Note: the PDK is modified. The flow below ran on IHP SG13G2 with a modified .lib file, in which the cells' delays, pin capacitances and power were randomly rescaled. The results are therefore not those of the original IHP SG13G2. The other PDK files (.lef, .gds, wire RC) are unchanged.

### config.mk
export PLATFORM = ihp-sg13g2
export DESIGN_NAME = seg_capture
export DESIGN_NICKNAME = d
export VERILOG_FILES = /design/src/rtl/seg_capture_pkg.sv /design/src/rtl/seg_capture_encode.sv /design/src/rtl/seg_capture.sv
export SDC_FILE = /design/constraint.sdc
export NUM_CORES = 1
export LEC_CHECK = 0
export BUFFER_PORTS_ARGS = -buffer_cell sg13g2_buf_1
export CELL_PAD_IN_SITES_DETAIL_PLACEMENT = 1
export CELL_PAD_IN_SITES_GLOBAL_PLACEMENT = 1
export CORE_ASPECT_RATIO = 0.75
export CORE_UTILIZATION = 42
export CTS_CLUSTER_SIZE = 6
export DETAILED_ROUTE_END_ITERATION = 7
export LIB_FILES = /design/modified/sg13g2_stdcell_typ_1p20V_25C.lib
export PLACE_DENSITY_LB_ADDON = 0.1
export SLEW_MARGIN = 0
export SYNTH_ARGS = -nofsm -noshare
export SYNTH_HDL_FRONTEND = slang
export SYNTH_SLANG_ARGS = --single-unit
### constraint.sdc
create_clock -name CLK -period 1.24 [get_ports CLK]
set_input_delay 0.124 -clock CLK [delete_from_list [all_inputs] [get_ports CLK]]
set_output_delay 0.124 -clock CLK [all_outputs]
set_load 0.1 [all_outputs]
### src/rtl/seg_capture_pkg.sv
// Shared definitions for the seven-segment capture block: glyph table,
// FSM state encoding and digit-enable helpers.
package seg_capture_pkg;

  typedef enum logic [1:0] {
    IDLE   = 2'd0,
    SETTLE = 2'd1,
    HELD   = 2'd2
  } cap_state_e;

  localparam int NUM_DIGITS = 4;

  // Index i holds the segment pattern (g..a, active-high) the display decoder
  // drives for hex value i.
  localparam logic [6:0] SEG_GLYPHS [16] = '{
    7'h3F, 7'h06, 7'h5B, 7'h4F, 7'h66, 7'h6D, 7'h7D, 7'h27,
    7'h7F, 7'h6F, 7'h77, 7'h7C, 7'h58, 7'h5E, 7'h79, 7'h71
  };

  function automatic logic an_active(input logic [3:0] an);
    case (an)
      4'b1110, 4'b1101, 4'b1011, 4'b0111: return 1'b1;
      default:                            return 1'b0;
    endcase
  endfunction

  function automatic logic [1:0] an_index(input logic [3:0] an);
    case (an)
      4'b1101: return 2'd1;
      4'b1011: return 2'd2;
      4'b0111: return 2'd3;
      default: return 2'd0;
    endcase
  endfunction

endpackage

### src/rtl/seg_capture_encode.sv
// Combinational seven-segment pattern to hex nibble lookup.
module seg_encode
  import seg_capture_pkg::*;
(
  input  logic [6:0] pattern,
  output logic [3:0] value,
  output logic       legal
);

  always_comb begin
    value = '0;
    legal = 1'b0;
    for (int i = 0; i < 16; i++) begin
      if (pattern == SEG_GLYPHS[i]) begin
        value = 4'(i);
        legal = 1'b1;
      end
    end
  end

endmodule

### src/rtl/seg_capture.sv
// Recovers hex digits from a multiplexed seven-segment display bus by waiting
// for each digit's pattern to stay stable, then assembling a four-digit frame.
module seg_capture
  import seg_capture_pkg::*;
#(
  parameter int STABLE_CYCLES = 4
)
(
  input  logic        CLK,
  input  logic        RESET,
  input  logic [7:0]  SEG_IN,
  input  logic [3:0]  AN_IN,
  output logic [15:0] DIGITS_OUT,
  output logic [3:0]  SEEN_OUT,
  output logic        FRAME_VALID,
  output logic        ERR_OUT
);

  localparam logic [7:0] STABLE_CNT = 8'(STABLE_CYCLES);

  // The decimal-point bit carries no digit information.
  logic unused_seg_msb;
  assign unused_seg_msb = SEG_IN[7];

  logic [3:0]  an_q, an_d, prev_an_q, prev_an_d;
  logic [6:0]  seg_q, seg_d, prev_seg_q, prev_seg_d;
  cap_state_e  state_q, state_d;
  logic [7:0]  cnt_q, cnt_d;
  logic [15:0] digits_q, digits_d;
  logic [3:0]  seen_q, seen_d;
  logic        frame_q, frame_d;
  logic        err_q, err_d;

  logic        active, same, capture;
  logic [1:0]  idx;
  logic [7:0]  cnt_inc;
  logic [3:0]  enc_value;
  logic        enc_legal;

  seg_encode u_encode (
    .pattern (seg_q),
    .value   (enc_value),
    .legal   (enc_legal)
  );

  always_comb begin
    an_d       = AN_IN;
    seg_d      = SEG_IN[6:0];
    prev_an_d  = an_q;
    prev_seg_d = seg_q;
    state_d    = state_q;
    cnt_d      = cnt_q;
    digits_d   = digits_q;
    seen_d     = frame_q ? 4'b0000 : seen_q;
    frame_d    = 1'b0;
    err_d      = 1'b0;
    capture    = 1'b0;

    active  = an_active(an_q);
    same    = (an_q == prev_an_q) && (seg_q == prev_seg_q);
    idx     = an_index(an_q);
    cnt_inc = cnt_q + 8'd1;

    case (state_q)
      IDLE: begin
        if (active) begin
          state_d = SETTLE;
          cnt_d   = 8'd1;
        end
      end
      SETTLE: begin
        if (!active) begin
          state_d = IDLE;
          cnt_d   = '0;
        end else if (same) begin
          cnt_d = cnt_inc;
          // Decide on the edge that completes the window so the nibble is
          // visible one edge later, not two.
          if (cnt_inc == STABLE_CNT) begin
            capture = 1'b1;
            state_d = HELD;
          end
        end else begin
          cnt_d = 8'd1;
        end
      end
      HELD: begin
        if (!active) begin
          state_d = IDLE;
          cnt_d   = '0;
        end else if (!same) begin
          state_d = SETTLE;
          cnt_d   = 8'd1;
        end
      end
      default: begin
        state_d = IDLE;
        cnt_d   = '0;
      end
    endcase

    if (capture) begin
      if (enc_legal) begin
        digits_d[idx*4 +: 4] = enc_value;
        seen_d[idx]          = 1'b1;
        frame_d              = (seen_d == 4'b1111);
      end else begin
        err_d = 1'b1;
      end
    end
  end

  always_ff @(posedge CLK) begin
    if (RESET) begin
      an_q       <= 4'b1111;
      seg_q      <= '0;
      prev_an_q  <= 4'b1111;
      prev_seg_q <= '0;
      state_q    <= IDLE;
      cnt_q      <= '0;
      digits_q   <= '0;
      seen_q     <= '0;
      frame_q    <= 1'b0;
      err_q      <= 1'b0;
    end else begin
      an_q       <= an_d;
      seg_q      <= seg_d;
      prev_an_q  <= prev_an_d;
      prev_seg_q <= prev_seg_d;
      state_q    <= state_d;
      cnt_q      <= cnt_d;
      digits_q   <= digits_d;
      seen_q     <= seen_d;
      frame_q    <= frame_d;
      err_q      <= err_d;
    end
  end

  assign DIGITS_OUT  = digits_q;
  assign SEEN_OUT    = seen_q;
  assign FRAME_VALID = frame_q;
  assign ERR_OUT     = err_q;

endmodule

### ihp-sg13g2_excerpts/config.mk
# Excerpt of ihp-sg13g2/config.mk
# The design's config.mk overrides what is set with ?=.
export DONT_USE_CELLS += \
sg13g2_lgcp_1 \
sg13g2_sighold \
sg13g2_slgcp_1 \
sg13g2_dfrbp_2
export CORE_MARGIN ?= 17.5
export PLACE_DENSITY ?= 0.65
export MIN_ROUTING_LAYER    ?= Metal2
export MAX_ROUTING_LAYER    ?= Metal5
### ihp-sg13g2_excerpts/tech.lef
# Excerpt of ihp-sg13g2/lef/sg13g2_tech.lef
LAYER Metal1
  TYPE ROUTING ;
  DIRECTION HORIZONTAL ;
  PITCH 0.42 ;
  WIDTH 0.16 ;
END Metal1
LAYER Metal2
  TYPE ROUTING ;
  DIRECTION VERTICAL ;
  PITCH 0.48 ;
  WIDTH 0.20 ;
END Metal2
LAYER Metal3
  TYPE ROUTING ;
  DIRECTION HORIZONTAL ;
  PITCH 0.42 ;
  WIDTH 0.20 ;
END Metal3
LAYER Metal4
  TYPE ROUTING ;
  DIRECTION VERTICAL ;
  PITCH 0.48 ;
  WIDTH 0.20 ;
END Metal4
LAYER Metal5
  TYPE ROUTING ;
  DIRECTION HORIZONTAL ;
  PITCH 0.42 ;
  WIDTH 0.20 ;
END Metal5
# Excerpt of ihp-sg13g2/lef/sg13g2_stdcell.lef
SITE CoreSite
  CLASS CORE ;
  SIZE 0.48 BY 3.78 ;
END CoreSite
### ihp-sg13g2_excerpts/setRC.tcl
# Excerpt of ihp-sg13g2/setRC.tcl
# Resistance in kohm and capacitance in pF, per um of wire. Final timing uses extracted values instead.
set_layer_rc -layer Metal2 -resistance 2.53519E-03 -capacitance 1.69121E-04
set_layer_rc -layer Metal3 -resistance 1.54329E-03 -capacitance 1.82832E-04
set_layer_rc -layer Metal4 -resistance 6.31424E-04 -capacitance 1.66454E-04
set_layer_rc -layer Metal5 -resistance 6.84051E-04 -capacitance 8.57431E-05
set_wire_rc -signal -resistance 2.07259E-03 -capacitance 1.73072E-04
set_wire_rc -clock -resistance 2.48603E-03 -capacitance 1.44812E-04
### ihp-sg13g2_excerpts/modified/cells.lib
/* Modified .lib (not the original IHP SG13G2 values) */
/* Excerpt of the modified library that the flow read. It holds, for a selection of cell families,
   the type with the most instances after synthesis of run 1. Some cells of the worst setup path
   after synthesis of run 1 are included. Delay tables are given for some arcs of that path, cut to
   the rows and columns near its slews and loads. Where several tables fit an arc's edges, the
   slowest sets its delay; tables that set no delay on this path are left out. The other tables are
   samples, cut to their first index points. Everything else is left out. */
/* /design/modified/sg13g2_stdcell_typ_1p20V_25C.lib (modified) */
library (sg13g2_stdcell_typ_1p20V_25C) {
  delay_model : table_lookup;
  capacitive_load_unit (1,pf);
  leakage_power_unit : "1pW";
  time_unit : "1ns";
  voltage_unit : "1V";
  nom_voltage : 1.2;
  power_lut_template (POWER_7x7ds1) {
    variable_1 : input_transition_time;
    variable_2 : total_output_net_capacitance;
  }
  lu_table_template (TIMING_DELAY_7x7ds1) {
    variable_1 : input_net_transition;
    variable_2 : total_output_net_capacitance;
  }
  power_lut_template (passive_POWER_7x1ds1) {
    variable_1 : input_transition_time;
  }
  cell (sg13g2_a21oi_1) {
    area : 9.072;
    cell_leakage_power : 108.753;
    pin (Y) {
      direction : "output";
      function : "!((A1*A2)+B1)";
      timing () {
        related_pin : "A1";
        timing_sense : negative_unate;
        timing_type : combinational;
        cell_rise (TIMING_DELAY_7x7ds1) {
          index_1 ("0.0186, 0.0966");
          index_2 ("0.001, 0.0234");
          values ( \
            "0.0342444, 0.130453", \
            "0.0530329, 0.154148" \
          );
        }
      }
    }
    pin (A1) {
      direction : "input";
      capacitance : 0.00325503;
    }
    pin (A2) {
      direction : "input";
      capacitance : 0.00329345;
    }
    pin (B1) {
      direction : "input";
      capacitance : 0.00310855;
    }
  }
  cell (sg13g2_and2_1) {
    area : 9.072;
    cell_leakage_power : 192.654;
    pin (X) {
      direction : "output";
      function : "(A*B)";
    }
    pin (A) {
      direction : "input";
      capacitance : 0.00200862;
    }
    pin (B) {
      direction : "input";
      capacitance : 0.00200353;
    }
  }
  cell (sg13g2_and4_1) {
    area : 14.5152;
    pin (X) {
      direction : "output";
      function : "(A*B*C*D)";
      timing () {
        related_pin : "C";
        timing_sense : positive_unate;
        timing_type : combinational;
        cell_rise (TIMING_DELAY_7x7ds1) {
          index_1 ("0.0186, 0.0966");
          index_2 ("0.001, 0.0234");
          values ( \
            "0.109898, 0.177303", \
            "0.132828, 0.200466" \
          );
        }
      }
    }
    pin (A) {
      direction : "input";
      capacitance : 0.00187212;
    }
    pin (B) {
      direction : "input";
      capacitance : 0.00197167;
    }
    pin (C) {
      direction : "input";
      capacitance : 0.00196804;
    }
    pin (D) {
      direction : "input";
      capacitance : 0.00197433;
    }
  }
  cell (sg13g2_buf_1) {
    area : 7.2576;
    cell_leakage_power : 180.92;
    pin (X) {
      direction : "output";
      function : "A";
    }
    pin (A) {
      direction : "input";
      capacitance : 0.00178808;
    }
  }
  cell (sg13g2_buf_8) {
    area : 23.5872;
    pin (X) {
      direction : "output";
      function : "A";
      timing () {
        related_pin : "A";
        timing_sense : positive_unate;
        timing_type : combinational;
        cell_rise (TIMING_DELAY_7x7ds1) {
          index_1 ("0.0186, 0.0966");
          index_2 ("0.001, 0.1872");
          values ( \
            "0.0659271, 0.151879", \
            "0.110541, 0.19788" \
          );
        }
      }
    }
    pin (A) {
      direction : "input";
      capacitance : 0.00676697;
    }
  }
  cell (sg13g2_dfrbpq_1) {
    area : 48.9888;
    cell_leakage_power : 893.403;
    pin (Q) {
      direction : "output";
      function : "IQ";
      timing () {
        related_pin : "CLK";
        timing_sense : non_unate;
        timing_type : rising_edge;
        cell_rise (TIMING_DELAY_7x7ds1) {
          index_1 ("0.0186, 0.0966, 0.174");
          index_2 ("0.001, 0.0234, 0.039");
          values ( \
            "0.10004, 0.141796, 0.169518", \
            "0.124085, 0.166209, 0.194006", \
            "0.140513, 0.18256, 0.210349" \
          );
        }
      }
    }
    pin (CLK) {
      direction : "input";
      capacitance : 0.00324053;
      internal_power () {
        rise_power (passive_POWER_7x1ds1) {
          index_1 ("0.0186, 0.0966");
          values ( \
            "0.012041, 0.0116199" \
          );
        }
      }
    }
    pin (D) {
      direction : "input";
      capacitance : 0.00166096;
    }
    pin (RESET_B) {
      direction : "input";
      capacitance : 0.00595139;
    }
    ff (IQ,IQN) {
      clear : "RESET_B'";
      clocked_on : "CLK";
      next_state : "D";
    }
  }
  cell (sg13g2_inv_1) {
    area : 5.4432;
    cell_leakage_power : 107.105;
    pin (Y) {
      direction : "output";
      function : "!(A)";
      timing () {
        related_pin : "A";
        timing_sense : negative_unate;
        timing_type : combinational;
        cell_rise (TIMING_DELAY_7x7ds1) {
          index_1 ("0.0186, 0.0966, 0.174");
          index_2 ("0.001, 0.0234");
          values ( \
            "0.0158348, 0.0653706", \
            "0.0306717, 0.0980818", \
            "0.0380837, 0.123993" \
          );
        }
      }
    }
    pin (A) {
      direction : "input";
      capacitance : 0.00252336;
    }
  }
  cell (sg13g2_mux2_1) {
    area : 18.144;
    cell_leakage_power : 320.241;
    pin (X) {
      direction : "output";
      function : "(!S*A0)+(S*A1)";
      timing () {
        related_pin : "S";
        timing_sense : negative_unate;
        timing_type : combinational;
        when : "(A0 * !A1)";
        cell_fall (TIMING_DELAY_7x7ds1) {
          index_1 ("0.0186, 0.0966");
          index_2 ("0.001, 0.0234, 0.039");
          values ( \
            "0.119202, 0.176028, 0.207097", \
            "0.147913, 0.204677, 0.235852" \
          );
        }
      }
      internal_power () {
        related_pin : "S";
        rise_power (POWER_7x7ds1) {
          index_1 ("0.0186, 0.0966, 0.174");
          index_2 ("0.001, 0.0234");
          values ( \
            "0.00825986, 0.00860621", \
            "0.00817674, 0.00850552", \
            "0.00814835, 0.0084127" \
          );
        }
      }
    }
    pin (A0) {
      direction : "input";
      capacitance : 0.00297519;
    }
    pin (A1) {
      direction : "input";
      capacitance : 0.00308653;
    }
    pin (S) {
      direction : "input";
      capacitance : 0.00540383;
    }
  }
  cell (sg13g2_nand2_1) {
    area : 7.2576;
    cell_leakage_power : 143.805;
    pin (Y) {
      direction : "output";
      function : "!(A*B)";
    }
    pin (A) {
      direction : "input";
      capacitance : 0.00308795;
    }
    pin (B) {
      direction : "input";
      capacitance : 0.00318659;
    }
  }
  cell (sg13g2_nand4_1) {
    area : 10.8864;
    pin (Y) {
      direction : "output";
      function : "!(A*B*C*D)";
      timing () {
        related_pin : "C";
        timing_sense : negative_unate;
        timing_type : combinational;
        cell_fall (TIMING_DELAY_7x7ds1) {
          index_1 ("0.0186, 0.0966");
          index_2 ("0.001, 0.0234");
          values ( \
            "0.0562247, 0.182551", \
            "0.0744364, 0.203842" \
          );
        }
      }
    }
    pin (A) {
      direction : "input";
      capacitance : 0.003072;
    }
    pin (B) {
      direction : "input";
      capacitance : 0.00322106;
    }
    pin (C) {
      direction : "input";
      capacitance : 0.0032411;
    }
    pin (D) {
      direction : "input";
      capacitance : 0.00320929;
    }
  }
  cell (sg13g2_nor2b_1) {
    area : 9.072;
    cell_leakage_power : 190.177;
    pin (Y) {
      direction : "output";
      function : "!(A+!B_N)";
      internal_power () {
        related_pin : "B_N";
        rise_power (POWER_7x7ds1) {
          index_1 ("0.0186, 0.0966");
          index_2 ("0.001, 0.0234, 0.039");
          values ( \
            "0.00585023, 0.00607449, 0.00605848", \
            "0.00571664, 0.0060037, 0.00612931" \
          );
        }
      }
    }
    pin (A) {
      direction : "input";
      capacitance : 0.00301118;
    }
    pin (B_N) {
      direction : "input";
      capacitance : 0.00233391;
    }
  }
  cell (sg13g2_nor3_2) {
    area : 16.3296;
    pin (Y) {
      direction : "output";
      function : "!(A+B+C)";
      timing () {
        related_pin : "B";
        timing_sense : negative_unate;
        timing_type : combinational;
        cell_rise (TIMING_DELAY_7x7ds1) {
          index_1 ("0.0186, 0.0966, 0.174");
          index_2 ("0.001, 0.0468");
          values ( \
            "0.0478762, 0.199352", \
            "0.0660403, 0.220881", \
            "0.0768157, 0.240259" \
          );
        }
      }
    }
    pin (A) {
      direction : "input";
      capacitance : 0.00593248;
    }
    pin (B) {
      direction : "input";
      capacitance : 0.00592435;
    }
    pin (C) {
      direction : "input";
      capacitance : 0.00573901;
    }
  }
  cell (sg13g2_o21ai_1) {
    area : 9.072;
    cell_leakage_power : 140.57;
    pin (Y) {
      direction : "output";
      function : "!((A1+A2)*B1)";
      timing () {
        related_pin : "A1";
        timing_sense : negative_unate;
        timing_type : combinational;
        cell_rise (TIMING_DELAY_7x7ds1) {
          index_1 ("0.0186, 0.0966, 0.174");
          index_2 ("0.001, 0.0234");
          values ( \
            "0.062831, 0.210209", \
            "0.0896274, 0.24067", \
            "0.107051, 0.266739" \
          );
        }
      }
    }
    pin (A1) {
      direction : "input";
      capacitance : 0.00259609;
    }
    pin (A2) {
      direction : "input";
      capacitance : 0.00257226;
    }
    pin (B1) {
      direction : "input";
      capacitance : 0.00247142;
    }
  }
  cell (sg13g2_or2_1) {
    area : 9.072;
    cell_leakage_power : 153.959;
    pin (X) {
      direction : "output";
      function : "(A+B)";
    }
    pin (A) {
      direction : "input";
      capacitance : 0.00244406;
    }
    pin (B) {
      direction : "input";
      capacitance : 0.00227415;
    }
  }
  cell (sg13g2_or4_1) {
    area : 14.5152;
    pin (X) {
      direction : "output";
      function : "(A+B+C+D)";
      timing () {
        related_pin : "B";
        timing_sense : positive_unate;
        timing_type : combinational;
        cell_fall (TIMING_DELAY_7x7ds1) {
          index_1 ("0.0186, 0.0966, 0.174");
          index_2 ("0.001, 0.0234");
          values ( \
            "0.155939, 0.230702", \
            "0.178752, 0.253649", \
            "0.195785, 0.271207" \
          );
        }
      }
    }
    pin (A) {
      direction : "input";
      capacitance : 0.00256197;
    }
    pin (B) {
      direction : "input";
      capacitance : 0.00247218;
    }
    pin (C) {
      direction : "input";
      capacitance : 0.00243975;
    }
    pin (D) {
      direction : "input";
      capacitance : 0.00235847;
    }
  }
  cell (sg13g2_tiehi) {
    area : 7.2576;
    cell_leakage_power : 60.9694;
    pin (L_HI) {
      direction : "output";
      function : "1";
    }
  }
  cell (sg13g2_xnor2_1) {
    area : 14.5152;
    cell_leakage_power : 255.145;
    pin (Y) {
      direction : "output";
      function : "!(A^B)";
      timing () {
        related_pin : "A";
        timing_sense : positive_unate;
        timing_type : combinational;
        when : "B";
        cell_rise (TIMING_DELAY_7x7ds1) {
          index_1 ("0.0186, 0.0966");
          index_2 ("0.001, 0.0234");
          values ( \
            "0.0495889, 0.095814", \
            "0.0706588, 0.117554" \
          );
        }
      }
    }
    pin (A) {
      direction : "input";
      capacitance : 0.00483474;
    }
    pin (B) {
      direction : "input";
      capacitance : 0.00437595;
    }
  }
}
The following results are with the modified .lib, not the original.
* Word-level counts from Yosys, hierarchy flattened
Index checks and enable logic that the tools add are counted.
** Operators by class
- $add $sub $neg :: 2
- Order comparisons :: 2
- Eq/ne operators :: 30
- Shift-type cells :: 2
- Multiplexer cells :: 57
- Bitwise operators :: 3
- Reductions and logical operators :: 9
** Operator list (count)
- 7-bit == test, second input constant :: 13
- 4-bit 2-to-1 mux :: 11
- 8-bit 2-to-1 mux :: 5
- 4-bit negation with 34-bit output :: 1
- 4-bit by 34-bit variable shift with 16-bit output, first input constant :: 1
- 4-bit by 34-bit variable part select with 16-bit output :: 1
- 1-bit 2-to-1 mux :: 24
- 8-bit case mux with 3 select lines :: 1
- 16-bit bitwise mux :: 1
- 4-bit == test, second input constant :: 4
- 2-bit 2-to-1 mux :: 8
- 7-bit by 6-bit == test with 1-bit output, second input constant :: 2
- 3-bit 2-to-1 mux :: 4
- 2-bit case mux with 3 select lines :: 2
- 3-bit != test, second input constant :: 3
- 8-bit by 1-bit adder with 8-bit output, second input constant :: 1
- 8-bit by 3-bit == test with 1-bit output, second input constant :: 1
- 7-bit by 3-bit == test with 1-bit output, second input constant :: 1
- 7-bit == test :: 1
- 4-bit by 3-bit == test with 1-bit output, second input constant :: 1
- 4-bit == test :: 1
- 4-bit bitwise OR :: 1
- 2-bit AND reduction :: 2
- 4-bit AND reduction :: 1
- 12 further kinds :: 14
** Storage, ports and cells
- Flip-flop bits (word level) :: 54

* Logic depth before layout (Yosys ltp)
Gate-level depths: netlist of run 1.
- Word-level depth :: 19
- Depth in mapped cells :: 10
- Depth with buffers taken out :: 6

* Modules after synthesis
A second synthesis of run 1 with hierarchy kept.
** Second synthesis, totals
- Cell total of the unflattened synthesis :: 326
- Area, all modules :: 5513.8 um^2
** By module, submodules not included
- seg_capture :: times used 1, cells each 259, area an instance 4759.1 um^2, sequential area each 2645.4 um^2
- seg_encode :: times used 1, cells each 67, area an instance 754.7 um^2, sequential area each 0.0 um^2

* Least setup slack after synthesis of run 1
OpenSTA, ideal clock, no wires.
- Kind :: flip-flop to flip-flop
- Start :: register seg_q[5] (netlist: prev_seg_d[5])
- End :: register digits_q[9] (netlist: DIGITS_OUT[9])
- Setup time :: 0.077 ns
- Arrival time :: 1.128 ns
- Data required time :: 1.163 ns
- Setup slack :: 0.035 ns
- Cell stages (with the launch flop) :: 10
- Buffers on the path :: 3
- Path through :: dfrbpq_1 -> buf_8 -> xnor2_1 -> nand4_1 -> or4_1 -> nor3_2 -> buf_8 -> and4_1 -> buf_2 -> mux2_1
** Between the ends
- Longest elaborated chain between the ends :: 18
** Ends and longest elaborated chain
- start: declaration :: line seg_capture.sv:26 : logic [6:0] seg_q, seg_d, prev_seg_q, prev_seg_d;
- start signal: assignment :: line seg_capture.sv:127 : seg_q <= seg_d;
- 7-bit by 3-bit == test with 1-bit output or 7-bit by 6-bit == test with 1-bit output (tied branches) :: line seg_capture_encode.sv:14 : if (pattern == SEG_GLYPHS[i]) begin
- 1-bit 2-to-1 mux :: line seg_capture_encode.sv:14
- 2-bit 2-to-1 mux or 1-bit 2-to-1 mux (tied branches) (2 in a row) :: line seg_capture_encode.sv:14
- 3-bit 2-to-1 mux or 1-bit 2-to-1 mux (tied branches) (4 in a row) :: line seg_capture_encode.sv:14
- 4-bit 2-to-1 mux or 1-bit 2-to-1 mux (tied branches) (8 in a row) :: line seg_capture_encode.sv:14
- 4-bit by 34-bit variable part select with 16-bit output or 1-bit 2-to-1 mux (tied branches) :: line seg_capture.sv:104, seg_capture_encode.sv:14
- 16-bit bitwise mux or 2-bit AND reduction (tied branches)
- end signal: assignment :: line seg_capture.sv:132 : digits_q <= digits_d;
- end: declaration :: line seg_capture.sv:29 : logic [15:0] digits_q, digits_d;
Several ways; a longest one is shown, not always the timed one.
A chain may end at the register's enable or synchronous reset.

* Final worst setup path of run 1
- Start :: register seg_q[6] (netlist: prev_seg_d[6])
- End :: register digits_q[15] (netlist: DIGITS_OUT[15])
Same word-level chain as after synthesis.

* The excerpt's cells in the synthesized netlist of run 1
** Cells by type
- dfrbpq_1 :: count 54, area 2645.4 um^2
- nor2b_1 :: count 35, area 317.5 um^2
- nand2_1 :: count 24, area 174.2 um^2
- mux2_1 :: count 18, area 326.6 um^2
- o21ai_1 :: count 18, area 163.3 um^2
- a21oi_1 :: count 16, area 145.2 um^2
- inv_1 :: count 13, area 70.8 um^2
- xnor2_1 :: count 12, area 174.2 um^2
- buf_1 :: count 11, area 79.8 um^2
- and2_1 :: count 8, area 72.6 um^2
- or2_1 :: count 8, area 72.6 um^2
- nand4_1 :: count 7, area 76.2 um^2
- and4_1 :: count 5, area 72.6 um^2
- buf_8 :: count 4, area 94.3 um^2
- or4_1 :: count 4, area 58.1 um^2
- nor3_2 :: count 1, area 16.3 um^2
- tiehi :: count 1, area 7.3 um^2
- other types (13) :: count 82, area 798.2 um^2
- all cells :: count 321, area 5365.1 um^2

* Cell delays on the worst setup path before layout of run 1
OpenSTA, ideal clock, no wires.
** Start of the path
- Kind :: flip-flop to flip-flop
- Launch clock arrival :: 0.0000 ns
** Arcs
- dfrbpq_1 :: arc CLK to Q, edge in and out rise to rise, input slew 0.0000 ns, fanout 1, output load 0.0069 pF, arc delay 0.1052 ns, output arrival 0.1052 ns
- buf_8 :: arc A to X, edge in and out rise to rise, input slew 0.0254 ns, fanout 9, output load 0.0276 pF, arc delay 0.0821 ns, output arrival 0.1874 ns
- xnor2_1 :: arc A to Y, edge in and out rise to rise, input slew 0.0325 ns, fanout 1, output load 0.0034 pF, arc delay 0.0582 ns, output arrival 0.2456 ns
- nand4_1 :: arc C to Y, edge in and out rise to fall, input slew 0.0403 ns, fanout 3, output load 0.0087 pF, arc delay 0.1050 ns, output arrival 0.3506 ns
- or4_1 :: arc B to X, edge in and out fall to fall, input slew 0.0946 ns, fanout 5, output load 0.0164 pF, arc delay 0.2298 ns, output arrival 0.5804 ns
- nor3_2 :: arc B to Y, edge in and out fall to rise, input slew 0.0731 ns, fanout 2, output load 0.0089 pF, arc delay 0.0870 ns, output arrival 0.6674 ns
- buf_8 :: arc A to X, edge in and out rise to rise, input slew 0.0728 ns, fanout 10, output load 0.0270 pF, arc delay 0.1091 ns, output arrival 0.7765 ns
- and4_1 :: arc C to X, edge in and out rise to rise, input slew 0.0346 ns, fanout 1, output load 0.0021 pF, arc delay 0.1179 ns, output arrival 0.8944 ns
- buf_2 :: arc A to X, edge in and out rise to rise, input slew 0.0293 ns, fanout 3, output load 0.0164 pF, arc delay 0.1000 ns, output arrival 0.9944 ns
- mux2_1 :: arc S to X, edge in and out rise to fall, input slew 0.0533 ns, fanout 1, output load 0.0017 pF, arc delay 0.1337 ns, output arrival 1.1281 ns
** At the end point
- Arrival time :: 1.1281 ns
- Data required time :: 1.1627 ns
- Setup slack :: 0.0346 ns

The following results are with the modified .lib, not the original.
==> results of run 1 <==
==> synthesized netlist by cell type, types with 3 or more instances <==
cell type  count
nor3_1        12
dfrbpq_1      54
nand4_1        7
buf_8          4
nor2_1        21
nand2b_1       8
and2_1         8
nand2_1       24
xor2_1         5
buf_2          9
nand3_1        7
buf_1         11
and3_1         3
nor2b_1       35
nand3b_1       3
a21oi_1       16
nor4_1         4
a221oi_1       3
a21o_1         3
inv_1         13
xnor2_1       12
o21ai_1       18
and4_1         5
or2_1          8
mux2_1        18
a22oi_1        3
or4_1          4
==> cells by family (layout without fill, tap and decap cells) <==
family | Yosys count | after routing | synth area share (%)
DFF | 54 | 54 | 49.3
other | 1 | 54 | 0.135
AOI/OAI and AO/OA | 43 | 43 | 7.88
and+or+nand+nor | 151 | 151 | 25.9
buffers and inverters | 37 | 101 | 6.09
xor gates and xnor gates | 17 | 17 | 4.60
muxes | 18 | 18 | 6.09
==> cell usage in the layout (no fill, tap or decap), types with 4 or more instances in the layout <==
cell type / instances
a21oi_1: 16
and2_1: 8
and4_1: 4
buf_1: 59
buf_2: 4
buf_4: 12
dfrbpq_1: 52
dlygate4sd3_1: 11
inv_1: 13
mux2_1: 18
nand2_1: 24
nand2b_1: 8
nand3_1: 7
nand4_1: 7
nor2_1: 21
nor2b_1: 35
nor3_1: 12
nor4_1: 4
o21ai_1: 18
or2_1: 8
or4_1: 4
tiehi: 54
xnor2_1: 12
xor2_1: 5
==> metal layers <==
| layer | up-vias | track usage [%] | share of wire, % | wire length, um |
|---|---|---|---|---|
| Metal3 | 7 | 11.0 | 48 | 4690 |
| Metal4 | 0 | 0 | 0.12 | 12 |
| Metal1 | 1306 | - | - | - |
| Metal5 | - | 0 | 0 | 0 |
| Metal2 | 1051 | 15.3 | 51 | 4980 |
==> final cells by class <==
type	instances	share of cell area [%]
clock buffers	11	2.51
tie cells	54	6.16
flip-flops and latches	54	41.6
inverters	13	1.11
multi-input cells	229	37.5
repair buffers	77	11.1
==> final timing paths <==
kind / start / slack [ns] / depth (start not counted) / endpoint
worst min-delay path: RESET / 0.09 / 2 / prev_seg_q[1]
worst max register to register: prev_seg_d[6] / 0.07 / 7 / DIGITS_OUT[15]
worst max-delay path: prev_seg_d[6] / 0.07 / 7 / DIGITS_OUT[15]
worst min register to register: SEEN_OUT[1] / 0.21 / 2 / SEEN_OUT[1]
==> power groups by stage <==
| stage | combinational, mW | clock, mW | sequential [mW] |
|---|---|---|---|
| 2_1_floorplan | 0.181 | 0 | 2.62 |
| 3_3_place_gp | 0.211 | 0 | 2.64 |
| 3_5_place_dp | 0.215 | 0 | 2.64 |
| 4_1_cts | 0.237 | 0.774 | 2.59 |
| 5_1_grt | 0.275 | 0.839 | 2.60 |
| 6_report | 0.245 | 0.741 | 2.60 |
==> registers in the layout, indices dropped and copies added, names as in the netlist <==
| name | flops |
|---|---|
| DIGITS_OUT | 16 |
| ERR_OUT | 1 |
| FRAME_VALID | 1 |
| SEEN_OUT | 4 |
| an_q | 4 |
| cnt_q | 8 |
| prev_an_q | 4 |
| prev_seg_d | 7 |
| prev_seg_q | 7 |
| state_q | 2 |
==> metrics by stage <==
step                setup TNS [ns]  area, um^2
finish                           0        6360
global route              -0.00347        6360
CTS                              0        6310
detailed placement               0        5960
global placement                 0        5960
floorplan                        0        5750
==> worst max-delay path: cells and delay by family, from the launching register on <==
kind	cells	cell delay, ns
buffers and inverters	1	0.13
DFF	1	0.19
AOI/OAI and AO/OA	1	0.09
muxes	1	0.14
and+or+nand+nor	4	0.54
==> timing repair <==
item,CTS,global route
endpoints found under the hold margin,11,0
gates resized for setup,1,9
setup buffers,1,1
endpoints found under the setup margin,7,24
pin swaps,1,2
hold buffers,11,0
==> impl_metrics.tcl, run 1 <==
set metrics [dict create \
    cp-start-kind "flop" \
    yosysWarnings 1 \
    dp_hpwl_um 7380 \
    setup.worst_path.class "flop to flop" \
    grt-ovfl-total 0 \
    insertion_delay_ns 0.29 \
    synth_ff_type "dfrbpq_1" \
    avgSynthCellArea_um2 16.7 \
    power.share.switching_pct 16.1 \
    grt_pass1_wl_um 16000 \
    wl_per_cell_um 22.1 \
    grt_use_total_pct 6.46 \
    power.switching_mw 0.576 \
    status "finished clean" \
    yosys_register_bits 54 \
    viasPerCell 5.40 \
    layout_min_cycle_time_ns 1.17 \
    first_iter_violations 106 \
    wirelength_um 9690 \
    synthToLayoutAreaGrowth_pct 18.6 \
    nNetsFinal 452 \
    drc 0 \
    gp_congestion 0.456 \
    power.density_mw_per_mm2 563 \
    rows 25 \
    power_mw 3.58 \
    cp_data_arrival_time_ns 1.38 \
    cts.path.max_buffers 2 \
    grt_pass1_vias 2640 \
    cts_root_buf "buf_4" \
    netlist.area_leader.share_pct 49.3 \
    yosys-top-cells-area "dfrbpq_1, mux2_1, nor2b_1" \
    drv_cap 0 \
    n_fill_cell 852 \
    maxSlewViolCount 0 \
    clk_pin_slew_worst_paths_ns 0.06 \
    die_area_mm2 0.0220 \
    die_y_um 133 \
    finalSetupViolCount 0 \
    first_pass_iters 4 \
    slowest_stage "or4_1" \
    relSlewSlack_pct 80.0 \
    seqPwrFrac_pct 72.5 \
    tightest_slew_ns 0.502 \
    drive_gt1_share_pct 5.02 \
    start_util_pct 43.6 \
    yosysUniqueCellTypes 30 \
    worstSetupEndpointType "flop" \
    critical_path.max_stage_delay_ns 0.26 \
    fmax_ghz 0.857 \
    num_tap_cells 0 \
    fin_util_pct 51.8 \
    cts.sinks 54 \
    worstPathCellList "buf_8, and2_1, a21o_1, nand3_1, and4_2, or4_1, mux2_1" \
    portBuffers 34 \
    worstPathRequired_ns 1.45 \
    worst_slack_ns 0.0728 \
    finalHoldViolCount 0 \
    drv_fanout 0 \
    cts_tree "done" \
    whs_ns 0.0927 \
    multiInputGateArea_mm2 0.00239 \
    combPwrFrac_pct 6.8 \
    boundaryPins 36 \
    synthesis.area_mm2 0.00537 \
    yosysSeqAreaShare_pct 49.3 \
    antenna_found_initial 0 \
    rsz0062_at_grt "yes" \
    synthCells 321 \
    hold_path.class "input pin to flop" \
    die_x_um 166 \
    final-instance-count-excl-fill 438 \
    ant_nets 0 \
    p_leak_nw 411 \
    n_antenna_cell 0 \
    h-tree-depth 3 \
    fin_skew_ns 0.0142 \
    via_count 2364 \
    numCtsBuffers 9 \
    cp_max_fo 8 \
    p_int_mw 3.01 \
    grt_max_degree 9 \
    core_area_mm2 0.0123 \
    seqCellArea_mm2 0.00265 \
    yosys.area.top_type "dfrbpq_1" \
    fin_crit_sh_pct 94.1 \
    peakVddDrop_uv 4540 \
    p_clk_share_pct 20.7 \
    dp_cells 414 \
    pre_cts_slack_ns 0.0241 \
]
(Power assumes the default switching activity.)
==> run 2: changes to the inputs <==
BUFFER_PORTS_ARGS = not set   (was -buffer_cell sg13g2_buf_1)
CORE_UTILIZATION = 45   (was 42)
DONT_BUFFER_PORTS = 1   (was not set)
SLEW_MARGIN = 10   (was 0)
The following results are with the modified .lib, not the original.
==> impl_metrics.tcl, run 2 (synthesized netlist as in run 1, its figures left out) <==
set metrics [dict create \
    startpoint "prev_seg_d[4]" \
    grt_max_degree 31 \
    first_pass_iters 4 \
    portBuffers 0 \
    start_util_pct 47.0 \
    die_x_um 161 \
    numCtsBuffers 9 \
    cts_root_buf "buf_4" \
    fmax_ghz 0.852 \
    via_count 2372 \
    p_leak_nw 357 \
    rows 24 \
    final_area_mm2 0.00660 \
    power_mw 3.62 \
    grt_use_total_pct 6.93 \
    antenna_found_initial 0 \
    drc 0 \
    cp-start-kind "flop" \
    peakVddDrop_uv 11100 \
    layout_min_cycle_time_ns 1.17 \
    min_from "RESET" \
    rrSetupSlack_ns 0.07 \
    hold_path_depth 2 \
    crit_top_cell "nand4_1" \
    worstPathCellList "xnor2_1, nand4_1, or4_1, nor3_2, nand4_1, buf_2, mux2_1" \
    cp.depth 7 \
    final-instance-count-excl-fill 429 \
    hold_path.class "input pin to flop" \
    cp_data_arrival_time_ns 1.38 \
    slowest_stage "or4_1" \
    nNetsFinal 443 \
    n_antenna_cell 0 \
    r2r_start "prev_seg_d[4]" \
    grt-ovfl-total 0 \
    finalSetupViolCount 0 \
    hold_end "DIGITS_OUT[15]" \
    insertion_delay_ns 0.28 \
    worstPathRequired_ns 1.45 \
    dp_hpwl_um 7020 \
    fin_skew_ns 0.00478 \
    maxSlewViolCount 0 \
    drive_gt1_share_pct 7.23 \
    die_y_um 130 \
    grt_pass1_wl_um 16200 \
    drv_fanout 0 \
    dp_cells 375 \
    clk_pin_slew_worst_paths_ns 0.06 \
    layout.cells.most_common "tiehi" \
    ant_nets 0 \
    core_area_mm2 0.0114 \
    die_area_mm2 0.0209 \
    cp_max_fo 5 \
    tns_ns 0 \
    wirelength_um 10400 \
    tightest_slew_ns 0.331 \
    critical_path.max_stage_delay_ns 0.20 \
    relSlewSlack_pct 86.8 \
    gp_congestion 0.455 \
    largest_reg_flops 16 \
    drv_cap 0 \
    status "finished clean" \
    cts.path.max_buffers 2 \
    h-tree-depth 3 \
    worstSetupEndpointType "flop" \
    finalHoldViolCount 0 \
    cp.buffers_inverters 1 \
    n_fill_cell 738 \
    wl_per_cell_um 24.3 \
    viasPerCell 5.53 \
    grt_pass1_vias 2532 \
    r2r_end "DIGITS_OUT[1]" \
    dpl_cell_area_mm2 0.00569 \
    first_iter_violations 97 \
    cts.sinks 54 \
    cts_tree "done" \
    setup.worst_path.class "flop to flop" \
    critPathTopFamily "simple AND/OR/NAND/NOR gates" \
    synthToLayoutAreaGrowth_pct 23.0 \
    power.density_mw_per_mm2 548 \
    most-common-layout-cells "tiehi, dfrbpq_1, nor2b_1, dlygate4sd3_1, nand2_1" \
    reg2reg_depth 7 \
    num_tap_cells 0 \
    boundaryPins 36 \
    fin_crit_sh_pct 94.6 \
]
run 2: cell types whose count changed in the layout (fill, tap and decap cells not counted), moves of 2 or more:
cell and delta:
buf_1 -38, buf_2 +2, buf_8 +5, dfrbpq_1 -2, dfrbpq_2 +2, dlygate4sd3_1 +23
run 2: routing by layer:
metal,GRT usage [%],vias up,wire [um]
Metal1,-,1292,-
Metal2,17.3,1040,5520
Metal3,11.3,40,4680
Metal4,0,0,222
Metal5,0,-,0
run 2: worst max-delay path by stage:
stage | to | slack [ns]
after floorplan | DIGITS_OUT[9] | 0.03
after global placement | SEEN_OUT[0] | 0.06
after detailed placement | SEEN_OUT[0] | 0.05
after CTS | SEEN_OUT[0] | 0.02
after global routing | DIGITS_OUT[0] | -0.03
final | DIGITS_OUT[1] | 0.07
run 2: area by class of cell:
type | count | area (um^2) | share of cell area [%]
Multi-Input combinational cell | 229 | 2400 | 36.3
Clock buffer | 11 | 160 | 2.42
Timing Repair Buffer | 68 | 927 | 14.1
Tie cell | 54 | 392 | 5.94
Sequential cell | 54 | 2650 | 40.2
Inverter | 13 | 70.8 | 1.07
run 2: what timing repair did:
action / in CTS / in global routing
setup buffers: 0 / 4
hold buffers: 33 / 1
setup endpoints to repair: 0 / 11
resized for setup: 0 / 23
endpoints found under the hold margin: 53 / 1
run 2: per-stage QoR:
stage / utilization [%] / hold WS, ns / setup slack [ns]
global placement: 49.9 / 0.181 / 0.0612
finish: 57.8 / 0.0131 / 0.0669
floorplan: - / 0.182 / 0.0346
detailed placement: 49.9 / 0.184 / 0.0500
global route: 57.8 / 0.00474 / -0.0268
CTS: 56.0 / 0.0110 / 0.0230
run 2: worst reg2reg max path: cells and delay by family (launching register included):
kind,cells,stage delay (ns)
buf+inv,1,0.16
simple gates,4,0.58
mux,1,0.13
xor+xnor,1,0.08
flops,1,0.16
run 2: report_power, final:
| group | switching (mW) | internal [mW] |
|---|---|---|
| clock network | 0.402 | 0.326 |
| logic | 0.138 | 0.157 |
| registers | 0.0248 | 2.57 |
| total | 0.564 | 3.05 |
==> run 3: changes to the inputs <==
CORE_ASPECT_RATIO = 0.5   (was 0.75)
The following results are with the modified .lib, not the original.
==> impl_metrics.tcl, run 3 (synthesized netlist as in run 1, its figures left out) <==
set metrics [dict create \
    status "finished clean" \
    grt_use_total_pct 6.67 \
    boundaryPins 36 \
    fin_skew_ns 0.00667 \
    drv_fanout 0 \
    first_iter_violations 130 \
    rows 20 \
    r2r_start "prev_seg_d[0]" \
    nNetsFinal 421 \
    grt_pass1_vias 2493 \
    most-common-layout-cells "dfrbpq_1, tiehi, nor2b_1, nand2_1, dlygate4sd3_1" \
    setup.worst_path.class "flop to flop" \
    maxSlewViolCount 0 \
    cts.path.max_buffers 2 \
    grt_max_degree 43 \
    portBuffers 0 \
    cts.sinks 54 \
    hold_path_depth 1 \
    rrSetupSlack_ns 0.06 \
    drv_cap 0 \
    viasPerCell 5.63 \
    cts_tree "done" \
    first_pass_iters 4 \
    cp_data_arrival_time_ns 1.32 \
    p_leak_nw 385 \
    grt_pass1_wl_um 16100 \
    n_antenna_cell 0 \
    rsz0062_at_grt "yes" \
    dp_hpwl_um 7350 \
    relSlewSlack_pct 86.9 \
    worstPathCellList "buf_2, mux2_1, a22oi_1, nand4_1, nand4_1, buf_1, mux2_1" \
    critPathTopFamily "multiplexers" \
    multiInputGateArea_mm2 0.00239 \
    gp_congestion 0.467 \
    n_fill_cell 762 \
    r2r_end "DIGITS_OUT[2]" \
    synthToLayoutAreaGrowth_pct 18.1 \
    ant_nets 0 \
    dr_wl_metal4_um 156 \
    min_from "RESET" \
    layout_min_cycle_time_ns 1.18 \
    clk_pin_slew_worst_paths_ns 0.04 \
    tightest_slew_ns 0.328 \
    wl_metal3_um 4720 \
    hold_end "prev_an_q[2]" \
    worstPathRequired_ns 1.37 \
    cts_root_buf "buf_8" \
    grt-ovfl-total 0 \
    power_mw 3.89 \
    tns_ns 0 \
    numCtsBuffers 9 \
    h-tree-depth 3 \
    core_area_mm2 0.0116 \
    slowest_stage "dfrbpq_1" \
    drc 0 \
    reg2reg_depth 7 \
    wirelength_um 10200 \
    hold_path.class "input pin to flop" \
    finalSetupViolCount 0 \
    critical_path.max_stage_delay_ns 0.17 \
    drive_gt1_share_pct 5.90 \
    die_y_um 112 \
    cp_max_fo 8 \
    largest_reg_flops 16 \
    die_area_mm2 0.0213 \
    via_count 2292 \
    cp.buffers_inverters 2 \
    fmax_ghz 0.844 \
    seqCellArea_mm2 0.00265 \
    peakVddDrop_uv 11200 \
    num_tap_cells 0 \
    insertion_delay_ns 0.21 \
    worstSetupEndpointType "flop" \
    antenna_found_initial 0 \
    wl_metal2_um 5300 \
    start_util_pct 46.1 \
    power.density_mw_per_mm2 614 \
    wl_per_cell_um 25.0 \
    die_x_um 189 \
    fin_crit_sh_pct 95.5 \
    finalHoldViolCount 0 \
    cp-start-kind "flop" \
]
-- run 3: layout make-up --
cell class	count	area share (%)
clock buffer	11	3.81
inverter	13	1.12
multi-input combinational	229	37.7
sequential	54	41.7
tie	54	6.18
timing repair buffer	46	9.48
-- run 3: worst max path at each step --
stage | from | to | cells past startpoint
6_report | prev_seg_d[0] | DIGITS_OUT[2] | 7
5_1_grt | RESET | DIGITS_OUT[12] | 6
4_1_cts | RESET | DIGITS_OUT[4] | 5
3_5_place_dp | prev_seg_d[6] | DIGITS_OUT[1] | 6
3_3_place_gp | prev_seg_d[6] | DIGITS_OUT[13] | 7
2_1_floorplan | prev_seg_d[5] | DIGITS_OUT[9] | 9
-- run 3: per-layer routing --
layer,global-route usage [%],vias up,share of wire [%]
Metal2,15.8,1017,52
Metal3,11.4,27,46
Metal4,0,0,1.5
Metal5,0,-,0
Metal1,-,1248,-
-- run 3: repair_timing --
item,4_1_cts,5_1_grt
hold buffers,24,0
hold endpoints to repair,31,0
gates resized for setup,0,7
setup buffers,0,5
setup endpoints to repair,0,12
-- run 3: metrics by stage --
stage                     std cells  utilization [%]  cell area [um^2]  hold WS, ns  worst slack (ns)
after floorplan                 374                -              5750        0.182            0.0346
after global placement          365             48.2              5610        0.177            0.0727
after detailed placement        365             48.2              5610        0.182            0.0381
after CTS                       400             53.6              6250       0.0213            0.0159
after global routing            407             54.4              6340       0.0219          -0.00501
final                           407             54.4              6340      0.00547            0.0553
-- run 3: power breakdown --
part           internal [mW]  switching [mW]  total (mW)
clock                  0.592           0.439        1.03
sequential              2.58          0.0276        2.61
combinational          0.126           0.124       0.249
